File: src/rtl/serial_subtractor_if.sv
// Handshake and data bus for the bit-serial subtractor.
//   start/A/B/Bin : request and operands (driven by the master)
//   ready/done    : idle indication and one-cycle completion pulse
//   diff/Bout/ovf : result, borrow out of the MSB, signed overflow
interface serial_subtractor_if #(
  parameter int unsigned WIDTH = 8
);
  logic             start;
  logic [WIDTH-1:0] A;
  logic [WIDTH-1:0] B;
  logic             Bin;
  logic             ready;
  logic [WIDTH-1:0] diff;
  logic             Bout;
  logic             ovf;
  logic             done;

  modport master (
    output start, A, B, Bin,
    input  ready, diff, Bout, ovf, done
  );

  modport slave (
    input  start, A, B, Bin,
    output ready, diff, Bout, ovf, done
  );
endinterface

File: src/rtl/serial_subtractor.sv
// Bit-serial WIDTH-bit subtractor: diff = A - B - Bin, one bit per clock,
// LSB first, through a single borrow flip-flop.
// Ports:
//   clk : rising-edge clock
//   rst : synchronous active-high reset
//   bus : serial_subtractor_if slave (start/A/B/Bin in; ready/diff/Bout/ovf/done out)
module serial_subtractor #(
  parameter int unsigned WIDTH = 8
) (
  input  logic                 clk,
  input  logic                 rst,
  serial_subtractor_if.slave   bus
);

  localparam int unsigned      CNT_W    = $clog2(WIDTH);
  localparam logic [CNT_W-1:0] LAST_CNT = CNT_W'(WIDTH - 1);

  typedef enum logic [1:0] {
    IDLE = 2'd0,
    RUN  = 2'd1,
    DONE = 2'd2
  } state_t;

  state_t             r_state;
  state_t             w_state_next;
  logic               w_accept;
  logic               w_last;

  logic [WIDTH-1:0]   r_op_a;
  logic [WIDTH-1:0]   r_op_b;
  logic [WIDTH-1:0]   r_part;
  logic               r_borrow;
  logic [CNT_W-1:0]   r_cnt;
  logic               r_a_msb;
  logic               r_b_msb;

  logic               r_ready;
  logic               r_done;
  logic [WIDTH-1:0]   r_diff;
  logic               r_bout;
  logic               r_ovf;

  logic               w_a;
  logic               w_b;
  logic               w_d;
  logic               w_br_next;
  logic [WIDTH-1:0]   w_part_next;

  // Full-subtractor cell on the current LSBs
  always_comb begin
    w_a         = r_op_a[0];
    w_b         = r_op_b[0];
    w_d         = w_a ^ w_b ^ r_borrow;
    w_br_next   = (~w_a & w_b) | (~(w_a ^ w_b) & r_borrow);
    w_part_next = {w_d, r_part[WIDTH-1:1]};
  end

  // State register
  always_ff @(posedge clk) begin
    if (rst) begin
      r_state <= IDLE;
    end else begin
      r_state <= w_state_next;
    end
  end

  // Next-state decode
  always_comb begin
    w_state_next = r_state;
    w_accept     = 1'b0;
    w_last       = 1'b0;
    case (r_state)
      IDLE: begin
        if (bus.start) begin
          w_accept     = 1'b1;
          w_state_next = RUN;
        end
      end
      RUN: begin
        if (r_cnt == LAST_CNT) begin
          w_last       = 1'b1;
          w_state_next = DONE;
        end
      end
      DONE:    w_state_next = IDLE;
      default: w_state_next = IDLE;
    endcase
  end

  // Handshake outputs registered from the next state so they track the FSM exactly
  always_ff @(posedge clk) begin
    if (rst) begin
      r_ready <= 1'b1;
      r_done  <= 1'b0;
    end else begin
      r_ready <= (w_state_next == IDLE);
      r_done  <= (w_state_next == DONE);
    end
  end

  // Operand shift registers, borrow, counter and result capture
  always_ff @(posedge clk) begin
    if (rst) begin
      r_op_a   <= '0;
      r_op_b   <= '0;
      r_part   <= '0;
      r_borrow <= 1'b0;
      r_cnt    <= '0;
      r_a_msb  <= 1'b0;
      r_b_msb  <= 1'b0;
      r_diff   <= '0;
      r_bout   <= 1'b0;
      r_ovf    <= 1'b0;
    end else if (w_accept) begin
      r_op_a   <= bus.A;
      r_op_b   <= bus.B;
      r_borrow <= bus.Bin;
      r_cnt    <= '0;
      r_a_msb  <= bus.A[WIDTH-1];
      r_b_msb  <= bus.B[WIDTH-1];
    end else if (r_state == RUN) begin
      r_op_a   <= {1'b0, r_op_a[WIDTH-1:1]};
      r_op_b   <= {1'b0, r_op_b[WIDTH-1:1]};
      r_part   <= w_part_next;
      r_borrow <= w_br_next;
      // Counter holds at the last bit rather than wrapping
      if (!w_last) begin
        r_cnt <= r_cnt + CNT_W'(1);
      end
      // Final bit: publish the completed result, never a partial one
      if (w_last) begin
        r_diff <= w_part_next;
        r_bout <= w_br_next;
        r_ovf  <= (r_a_msb != r_b_msb) && (w_d != r_a_msb);
      end
    end
  end

  assign bus.ready = r_ready;
  assign bus.done  = r_done;
  assign bus.diff  = r_diff;
  assign bus.Bout  = r_bout;
  assign bus.ovf   = r_ovf;

endmodule

File: src/flat_wrapper.sv
// flat-port wrapper written by rule: the top's interface ports become plain ports
module serial_subtractor_flat 
#(
  parameter int unsigned WIDTH = 8
)
  (clk, rst, bus_start, bus_A, bus_B, bus_Bin, bus_ready, bus_diff, bus_Bout, bus_ovf, bus_done);
  serial_subtractor_if #(.WIDTH(WIDTH)) bus_i ();
  input  logic clk;
  input  logic rst;
  input wire logic [$bits(bus_i.start)-1:0] bus_start;
  input wire logic [$bits(bus_i.A)-1:0] bus_A;
  input wire logic [$bits(bus_i.B)-1:0] bus_B;
  input wire logic [$bits(bus_i.Bin)-1:0] bus_Bin;
  output wire logic [$bits(bus_i.ready)-1:0] bus_ready;
  output wire logic [$bits(bus_i.diff)-1:0] bus_diff;
  output wire logic [$bits(bus_i.Bout)-1:0] bus_Bout;
  output wire logic [$bits(bus_i.ovf)-1:0] bus_ovf;
  output wire logic [$bits(bus_i.done)-1:0] bus_done;
  assign bus_i.start = bus_start;
  assign bus_i.A = bus_A;
  assign bus_i.B = bus_B;
  assign bus_i.Bin = bus_Bin;
  assign bus_ready = bus_i.ready;
  assign bus_diff = bus_i.diff;
  assign bus_Bout = bus_i.Bout;
  assign bus_ovf = bus_i.ovf;
  assign bus_done = bus_i.done;
  serial_subtractor #(.WIDTH(WIDTH)) u_core (.clk(clk), .rst(rst), .bus(bus_i));
endmodule
File: config.mk
export PLATFORM = asap7
export DESIGN_NAME = serial_subtractor_flat
export DESIGN_NICKNAME = d
export VERILOG_FILES = /design/src/rtl/serial_subtractor_if.sv /design/src/rtl/serial_subtractor.sv /design/src/flat_wrapper.sv
export SDC_FILE = /design/constraint.sdc
export NUM_CORES = 1
export LEC_CHECK = 0
export BUFFER_PORTS_ARGS = -buffer_cell BUFx4_ASAP7_75t_R
export CAP_MARGIN = 10
export CORE_MARGIN = 0.75
export CORE_UTILIZATION = 35
export CORNER = TC
export DETAILED_ROUTE_END_ITERATION = 10
export SYNTH_ARGS = -nofsm -noshare
export SYNTH_HDL_FRONTEND = slang
export SYNTH_SLANG_ARGS = --single-unit
File: constraint.sdc
# times in ps, capacitances in fF
create_clock -name clk -period 340 [get_ports clk]
set_input_delay 51 -clock clk [delete_from_list [all_inputs] [get_ports clk]]
set_output_delay 51 -clock clk [all_outputs]
set_load 5 [all_outputs]
==> impl_metrics.csv, run 1 <==
group,metric,value,unit
place,dpl_cell_area,31.6,um2
setup_path,crit_slowest_cell,"DFFHQNx1",
routing,wl_m3,189,um
die,core-area,75.6,um2
clocking,cts_hold_buf,0,
final_layout,fin_nets,260,
routing,wl_per_cell,1.39,um
sta,setup_viol,0,
die,die_area,106,um2
routing,drt_iter0_markers,49,
logic_synthesis,ys_ff_latch,42,
clocking,cts_resized,0,
setup_path,end_kind,"register",
die,dieWidth,10.3,um
place,gp_congestion,0.515,
pwr,ir_drop,2.15,mV
logic_synthesis,yosysWarnings,1,
place,place_inst,296,
place,dp_hpwl,311,um
final_layout,areaGrowthSynthToFinish,19.2,%
logic_synthesis,yosysSeqAreaShare,0.451,
pwr,power_density,9030,nW/um2
sta,fmax,3760,MHz
setup_path,crit_top_cell,"OR3x1",
clocking,cts.sinks,42,
sta,skew,4.71,ps
final_layout,final_util,0.428,
setup_path,critical_path.cell_chain,"OR3x1 -> OR3x1 -> BUFx3 -> NAND2x1 -> OA211x2",
routing,vias_per_cell,5.82,
setup_path,critPathLaunchType,"register",
setup_path,cp_num_buf_inv,1,
pwr,p_leak,28.3,nW
global_route,grt_pass1_wl,739,um
final_layout,final_area,32.3,um2
setup_path,cp.arrival,310,ps
clocking,cts_tree,"done",
global_route,gr-total-overflow,0,
clocking,clock_latency,54,ps
run,drv_cap,0,
sta,tightest_slew,103,ps
setup_path,crit_family,"simple AND/OR/NAND/NOR gates",
global_route,grt_max_degree,21,
logic_synthesis,avgSynthCellArea,0.130,um2
pwr,power_frac_seq,0.557,
pwr,combPwrFrac,0.164,
hold_path,hold_path_class,"primary input to register",
setup_path,crit_type,"register to register",
sta,finalHoldViolCount,0,
die,start_util,0.359,
final_layout,fin_cells,304,
die,rows,32,
outcome,status,"finished, final reports clean",
pwr,p_int,0.212,mW
logic_synthesis,syn_inst,208,
die,fp.dieH,10.3,um
final_layout,diodes,0,
routing,wl_m4,32,um
routing,ant_nets,0,
pwr,power_switching_share,0.275,
clocking,cts_buffers,5,
clocking,postCtsSetupBuffers,0,
clocking,cts_buffer_depth,2,
sta,setup_tns,0,ps
logic_synthesis,synthFlopType,"DFFHQNx1",
logic_synthesis,synth_nets,229,
pwr,pwr-share-clk,0.279,
die,io_pins,32,
sta,worst_slew_margin_rel,0.677,
final_layout,n_fill_cell,383,
sta,min_period_over_period,0.781,
logic_synthesis,ys_async_sr_fraction,0,
routing,drt-total-wl,424,um
logic_synthesis,synth_area,27.1,um2
setup_path,critPathMaxFanout,14,
pwr,switching_power,0.0804,mW
sta,postLayoutSetupSlackWorst,74.3,ps
routing,wl_m2,194,um
routing,vias,1769,
global_route,grtUsageTotal,0.0522,
setup_path,cp.required,385,ps
setup_path,crit_path_max_incr_delay,77,ps
global_route,grt_pass1_vias,1701,
clocking,htreeDepth,2,
sta,drv_slew,0,
sta,period_needed,266,ps
routing,drc,0,
clocking,cts_root_buf,"BUFx2",
logic_synthesis,synth_cell_types,25,
place,pre_cts_ws,74.8,ps
final_layout,layout-drive-gt1-share,0.358,
place,portBuffers,31,
clocking,path_clk_slew,41,ps
routing,firstDrtPassIters,4,
sta,rsz0062_at_grt,"false",
synth_stat cells (2+ instances only):
library cell | n | area, um2
AO21x1 | 8 | 0.700
NAND2x1 | 39 | 3.41
OR3x1 | 7 | 0.612
BUFx2 | 10 | 0.729
INVx2 | 2 | 0.117
AOI21x1 | 3 | 0.350
AO32x1 | 12 | 1.40
AND2x2 | 13 | 1.14
OA211x2 | 18 | 2.10
OA222x2 | 2 | 0.350
INVx1 | 26 | 1.14
DFFHQNx1 | 42 | 12.2
AND3x1 | 3 | 0.262
BUFx6f | 2 | 0.292
NOR2x1 | 8 | 0.700
OA21x2 | 4 | 0.408
final timing paths:
| path | startpoint | end | slack, ps | cells after the start |
|---|---|---|---|---|
| max reg2reg | u_core.r_cnt[0] | u_core.bus.diff[5] | 74 | 5 |
| max | u_core.r_cnt[0] | u_core.bus.diff[5] | 74 | 5 |
| min | rst | u_core.r_op_b[7] | 16 | 2 |
| min reg2reg | u_core.r_cnt[2] | u_core.r_cnt[2] | 59 | 1 |
kinds of logic (layout without fill, tap and decap cells):
family / Yosys count / after routing / synth area share
compound gates: 49 / 49 / 0.206
flops: 42 / 42 / 0.451
fa+ha+maj: 1 / 1 / 0.00752
buf+inv: 41 / 73 / 0.0870
simple gates: 75 / 75 / 0.248
per-stage QoR:
stage                     power, mW  hold slack [ps]
final                         0.292             15.6
after global routing          0.301             12.0
after CTS                     0.294             14.8
after detailed placement      0.218             60.9
after global placement        0.218             60.9
after floorplan               0.207             57.0
power groups by stage:
stage | Clock, mW | Combinational, mW | Sequential [mW]
after floorplan | 0 | 0.0385 | 0.169
after global placement | 0 | 0.0481 | 0.169
after detailed placement | 0 | 0.0482 | 0.169
after CTS | 0.0832 | 0.0484 | 0.163
after global routing | 0.0871 | 0.0509 | 0.163
final | 0.0815 | 0.0479 | 0.163
sequential cells by signal (all words and copies together) (netlist names):
signal and count:
u_core.r_op_b 8, u_core.r_part 7, u_core.bus.Bout 1, u_core.bus.done 1, u_core.bus.ready 1, u_core.r_state 1
u_core.r_a_msb 1, u_core.bus.diff 8, u_core.bus.ovf 1, u_core.r_cnt 3, u_core.r_b_msb 1, u_core.r_borrow 1
u_core.r_op_a 8
metal layers:
| layer | global-route usage | part of all wire | vias up |
|---|---|---|---|
| M1 | - | - | 755 |
| M2 | 0.124 | 0.46 | 918 |
| M3 | 0.0968 | 0.45 | 82 |
| M4 | 0.0199 | 0.075 | 14 |
| M5 | 0.0133 | 0.019 | 0 |
| M6 | 0 | 0 | 0 |
| M7 | 0 | 0 | - |
final cells by class:
type,count,area [um2],area share
Multi-Input combinational cell,125,12.5,0.387
Sequential cell,42,12.2,0.379
Timing Repair Buffer,37,3.69,0.114
Tap cell,64,1.87,0.0577
Inverter,28,1.25,0.0388
Clock buffer,6,0.569,0.0176
Clock inverter,2,0.190,0.00586
cells in the final DEF (no fill, tap or decap), drive strengths merged:
| cell | n |
|---|---|
| AND2 | 14 |
| AND3 | 3 |
| AND4 | 1 |
| AO21 | 8 |
| AO32 | 12 |
| AOI21 | 3 |
| AOI211 | 1 |
| BUF | 43 |
| DFFHQN | 42 |
| FA | 1 |
| INV | 30 |
| NAND2 | 39 |
| NOR2 | 8 |
| NOR3 | 1 |
| OA21 | 4 |
| OA211 | 18 |
| OA222 | 2 |
| OAI21 | 1 |
| OR2 | 1 |
| OR3 | 7 |
| OR4 | 1 |
Note: power is estimated with default switching activity, not from simulation.
==> run 2, diff against run 1 <==
--- a/config.mk
+++ b/config.mk
@@ -5,6 +5,7 @@
 export SDC_FILE = /design/constraint.sdc
 export NUM_CORES = 1
 export LEC_CHECK = 0
+export ABC_AREA = 1
 export BUFFER_PORTS_ARGS = -buffer_cell BUFx4_ASAP7_75t_R
 export CAP_MARGIN = 10
 export CORE_MARGIN = 0.75
==> constraint.sdc (replaced) <==
# times in ps, capacitances in fF
create_clock -name clk -period 250 [get_ports clk]
set_input_delay 37.5 -clock clk [delete_from_list [all_inputs] [get_ports clk]]
set_output_delay 37.5 -clock clk [all_outputs]
set_load 5 [all_outputs]
==> run 2 against run 1 <==
  * Synthesized area rose by 25%
  * Sequential share of layout area fell by 6.9 points
  * Power rose by 56%
  * First-iteration DRC count fell by 6.1%
==> impl_metrics.csv, run 2 <==
group,metric,value,unit
pwr,pwr-share-clk,0.334,
setup_path,critPathLaunchType,"register",
sta,worst_slew_margin_rel,0.710,
final_layout,final_area,39.5,um2
clocking,clock_latency,55,ps
routing,wl_m3,231,um
clocking,cts_buffers,5,
die,io_pins,32,
setup_path,critical_path.cell_chain,"INVx1 -> FAx1 -> INVx1 -> NAND2x1 -> OAI22x1 -> NOR2x1 -> NOR2x1",
routing,drt_iter0_markers,46,
pwr,power_density,11600,nW/um2
setup_path,startpoint,"u_core.r_op_b[0]",
setup_path,crit_type,"register to register",
setup_path,end_kind,"register",
logic_synthesis,ys_ff_latch,42,
hold_path,hold_path_class,"primary input to register",
setup_path,crit_slowest_cell,"FAx1",
outcome,status,"finished, final reports clean",
pwr,switching_power,0.125,mW
sta,setup_tns,0,ps
routing,vias_per_cell,5.26,
sta,min_period_over_period,0.918,
clocking,cts_hold_buf,0,
hold_path,holdPathStages,2,
final_layout,diodes,0,
pwr,combPwrFrac,0.193,
setup_path,r2r_slack,20,ps
global_route,grt_max_degree,17,
sta,rsz0062_at_grt,"false",
setup_path,r2r_end,"u_core.bus.ovf",
routing,wl_per_cell,1.36,um
sta,setup_viol,0,
final_layout,layout-drive-gt1-share,0.244,
place,dpl_cell_area,38.4,um2
routing,drt-total-wl,524,um
setup_path,cp.required,292,ps
sta,finalHoldViolCount,0,
global_route,gr-total-overflow,0,
clocking,cts_resized,0,
routing,drc,0,
logic_synthesis,synth_top_area_share,0.361,
routing,firstDrtPassIters,2,
routing,wl_m2,241,um
clocking,path_clk_slew,41,ps
logic_synthesis,yosysMostFrequentCell,"NAND2x1",
die,die_area,129,um2
final_layout,mostFrequentLayoutCells,"NAND2x1, INVx1, DFFHQNx1",
logic_synthesis,synthFlopType,"DFFHQNx1",
clocking,cts.sinks,42,
pwr,p_int,0.331,mW
place,dp_hpwl,380,um
final_layout,fin_nets,332,
setup_path,cp.arrival,272,ps
logic_synthesis,synth_area,33.9,um2
logic_synthesis,synth_nets,296,
final_layout,areaGrowthSynthToFinish,16.4,%
clocking,cts_buffer_depth,2,
sta,drv_slew,0,
setup_path,critPathMaxFanout,2,
die,core-area,95.5,um2
die,start_util,0.355,
clocking,htreeDepth,2,
sta,skew,5.70,ps
logic_synthesis,yosysSeqAreaShare,0.361,
die,rows,36,
logic_synthesis,synth_common_cells,"NAND2x1, INVx1, DFFHQNx1, AOI21x1, OA21x2",
global_route,grt_pass1_vias,2063,
logic_synthesis,syn_inst,275,
clocking,postCtsSetupBuffers,0,
clocking,cts_root_buf,"BUFx2",
logic_synthesis,synth_cell_types,26,
global_route,grt_pass1_wl,893,um
hold_path,hold_end,"u_core.bus.diff[3]",
setup_path,reg2reg_from,"u_core.r_op_b[0]",
final_layout,layout_commonest_cell,"NAND2x1",
routing,vias,2018,
die,fp.dieH,11.3,um
pwr,power_frac_seq,0.474,
routing,wl_m4,30,um
logic_synthesis,yosysWarnings,1,
hold_path,min_from,"rst",
pwr,ir_drop,3.57,mV
clocking,cts_tree,"done",
logic_synthesis,ys_top_cells_by_area,"DFFHQNx1, NAND2x1, AOI21x1",
setup_path,crit_path_max_incr_delay,58,ps
routing,ant_nets,0,
pwr,power_switching_share,0.275,
pwr,p_leak,33.6,nW
sta,period_needed,230,ps
logic_synthesis,yosysTopAreaCell,"DFFHQNx1",
place,gp_congestion,0.515,
logic_synthesis,avgSynthCellArea,0.123,um2
logic_synthesis,ys_async_sr_fraction,0,
setup_path,r2r_cells,7,
sta,tightest_slew,92.8,ps
global_route,grtUsageTotal,0.0544,
die,dieWidth,11.3,um
sta,fmax,4360,MHz
place,portBuffers,31,
run,drv_cap,0,
run 2: final cells by class:
cell class                 instances  area [um2]
sequential                        42        12.2
multi-input combinational        161        17.1
fill                             515        56.0
clock buffer                       8        1.12
tap                               72        2.10
timing repair buffer              43        4.33
inverter                          58        2.62
run 2: worst max path at each step:
stage,end,slack [ps]
2_1_floorplan,u_core.bus.ovf,13
3_3_place_gp,u_core.bus.ovf,25
3_5_place_dp,u_core.bus.ovf,24
4_1_cts,u_core.bus.ovf,19
5_1_grt,u_core.r_op_b[6],8
6_report,u_core.bus.ovf,20
run 2: per-stage QoR:
stage | hold slack, ps | utilization | cells | power (mW) | setup slack, ps
6_report | 4.77 | 0.413 | 384 | 0.456 | 20.5
5_1_grt | 1.92 | 0.413 | 384 | 0.471 | 8.03
4_1_cts | 3.67 | 0.413 | 384 | 0.460 | 19.4
3_5_place_dp | 52.4 | 0.402 | 376 | 0.314 | 23.9
3_3_place_gp | 52.3 | 0.402 | 376 | 0.314 | 25.4
2_1_floorplan | 43.8 | - | 275 | 0.301 | 13.4
run 2: critical path: cells and delay by family (launching register included):
family	cells	cell delay, ps
buf+inv	2	47
fa+ha+maj	1	58
simple gates	3	42
compound gates	1	14
flops	1	56
run 2: cells by family after synthesis:
group                      after synthesis  synth area share
AOI/OAI and AO/OA                       52             0.176
adders and majority gates                1           0.00602
DFF                                     42             0.361
and+or+nand+nor                        108             0.321
buffers and inverters                   72             0.136
run 2: per-layer routing:
metal  GRT usage  part of all wire
M5        0.0173             0.038
M4        0.0151             0.057
M2         0.133              0.46
M3         0.101              0.44
M6             0                 0
M7             0                 0
run 2: power groups by stage:
stage	logic [mW]	registers [mW]	clock network (mW)
finish	0.0878	0.216	0.152
floorplan	0.0767	0.224	0
CTS	0.0888	0.216	0.155
detailed placement	0.0884	0.225	0
global placement	0.0884	0.225	0
global route	0.0932	0.217	0.161
==> run 3, diff against run 2 <==
==> constraint.sdc (replaced) <==
# times in ps, capacitances in fF
create_clock -name clk -period 250 [get_ports clk]
set_input_delay 25 -clock clk [delete_from_list [all_inputs] [get_ports clk]]
set_output_delay 25 -clock clk [all_outputs]
set_load 5 [all_outputs]
==> run 3 against run 2 <==
  * Sequential power is essentially flat
  * Critical endpoint is now u_core.bus.diff[1]
  * Die area is the same
  * Highest routed layer unchanged
  * Hold slack gained 3.1 ps
  * Via count grew 2.0%
==> impl_metrics.csv, run 3 (synthesis gave the netlist of run 2 again) <==
group,metric,value,unit
global_route,gr-total-overflow,0,
routing,drc,0,
setup_path,critPathMaxFanout,16,
pwr,ir_drop,2.56,mV
setup_path,end_kind,"register",
setup_path,crit_slowest_cell,"DFFHQNx1",
die,die_area,129,um2
clocking,cts_root_buf,"BUFx2",
final_layout,fin_nets,336,
routing,wl_m4,35,um
die,dieWidth,11.3,um
routing,drt_iter0_markers,26,
final_layout,layout_commonest_cell,"NAND2x1",
setup_path,cp.required,290,ps
place,portBuffers,31,
place,dpl_cell_area,38.3,um2
place,gp_congestion,0.505,
final_layout,layout-drive-gt1-share,0.259,
sta,setup_tns,0,ps
clocking,cts.sinks,42,
hold_path,hold_path_class,"primary input to register",
place,place_inst,375,
final_layout,mostFrequentLayoutCells,"NAND2x1, INVx1, DFFHQNx1",
clocking,cts_buffers,5,
final_layout,fin_cells,388,
setup_path,crit_type,"register to register",
clocking,cts_buffer_depth,2,
setup_path,cp_num_buf_inv,3,
clocking,path_clk_slew,42,ps
routing,wl_m3,222,um
place,dp_hpwl,376,um
final_layout,diodes,0,
global_route,grtUsageTotal,0.0538,
setup_path,crit_path_max_incr_delay,59,ps
run,drv_cap,0,
die,fp.dieH,11.3,um
sta,fmax,4270,MHz
routing,top_layer_used,"M5",
global_route,grt_pass1_wl,882,um
pwr,power_density,10600,nW/um2
routing,vias,2059,
setup_path,critPathLaunchType,"register",
clocking,htreeDepth,2,
outcome,status,"finished, final reports clean",
global_route,grt_max_degree,19,
sta,finalHoldViolCount,0,
sta,period_needed,234,ps
sta,tightest_slew,93.2,ps
routing,ant_nets,0,
sta,worst_slew_margin_rel,0.709,
setup_path,crit_family,"buffers and inverters",
routing,firstDrtPassIters,2,
setup_path,cp.arrival,274,ps
die,start_util,0.355,
die,io_pins,32,
sta,rsz0062_at_grt,"false",
die,rows,36,
pwr,p_leak,33.4,nW
final_layout,final_area,39.5,um2
sta,postLayoutSetupSlackWorst,16.0,ps
final_layout,areaGrowthSynthToFinish,16.4,%
clocking,clock_latency,55,ps
global_route,grt_pass1_vias,2030,
routing,wl_m2,244,um
routing,wl_per_cell,1.34,um
routing,vias_per_cell,5.31,
routing,drt-total-wl,518,um
setup_path,critical_path.cell_chain,"BUFx6f -> INVx5 -> NOR2x1 -> NAND3x1 -> BUFx3 -> NAND2x1 -> AOI21x1",
sta,drv_slew,0,
sta,skew,5.69,ps
die,core-area,95.5,um2
final_layout,final_util,0.413,
place,pre_cts_ws,17.6,ps
sta,setup_viol,0,
clocking,cts_tree,"done",
sta,min_period_over_period,0.936,
[run 3: cell types whose count changed in the layout (fill, tap and decap cells not counted), sizes merged]
cell	delta
INV	+1
BUF	+3
[run 3: final timing paths]
path / startpoint / endpoint / slack, ps / cells past startpoint
setup reg to reg: u_core.bus.done / u_core.bus.diff[1] / 16 / 7
hold reg to reg: u_core.r_op_a[7] / u_core.r_op_a[7] / 51 / 1
hold / removal: bus_Bin / u_core.r_borrow / 8 / 4
setup / recovery: u_core.bus.done / u_core.bus.diff[1] / 16 / 7
[run 3: tightest hold or removal path, delay by kind of cell]
family / cells / cell delay, ps
AOI/OAI and AO/OA: 2 / 19
buffers and inverters: 2 / 39
[run 3: what timing repair did]
item	CTS	global route
endpoints found under the setup margin	0	1
setup buffers	0	1
hold buffers	3	1
hold endpoints to repair	3	4
resized for setup	0	2
[run 3: metal layers]
layer	vias to the layer above	GRT usage
M7	-	0
M6	0	0
M5	0	0.0150
M4	23	0.0199
M3	66	0.0914
M2	1067	0.138
M1	903	-
[run 3: report_power, final]
group | internal, mW | leakage, nW | switching [mW]
clock | 0.0437 | 0.844 | 0.0672
sequential | 0.211 | 9.37 | 0.00494
combinational | 0.0369 | 23.2 | 0.0531
[run 3: per-stage QoR]
stage               hold slack, ps  total power [mW]
floorplan                     31.3             0.301
global placement              52.2             0.314
detailed placement            52.4             0.314
CTS                          0.803             0.420
global route                  4.38             0.432
finish                        7.90             0.417
[run 3: final cells by class]
class | instances | area, um2
repair buffers | 47 | 4.68
inverters | 58 | 2.65
multi-input cells | 161 | 17.1
well taps | 72 | 2.10
clock buffers | 7 | 0.642
fillers | 523 | 56.0
flip-flops and latches | 42 | 12.2
clock inverters | 1 | 0.102
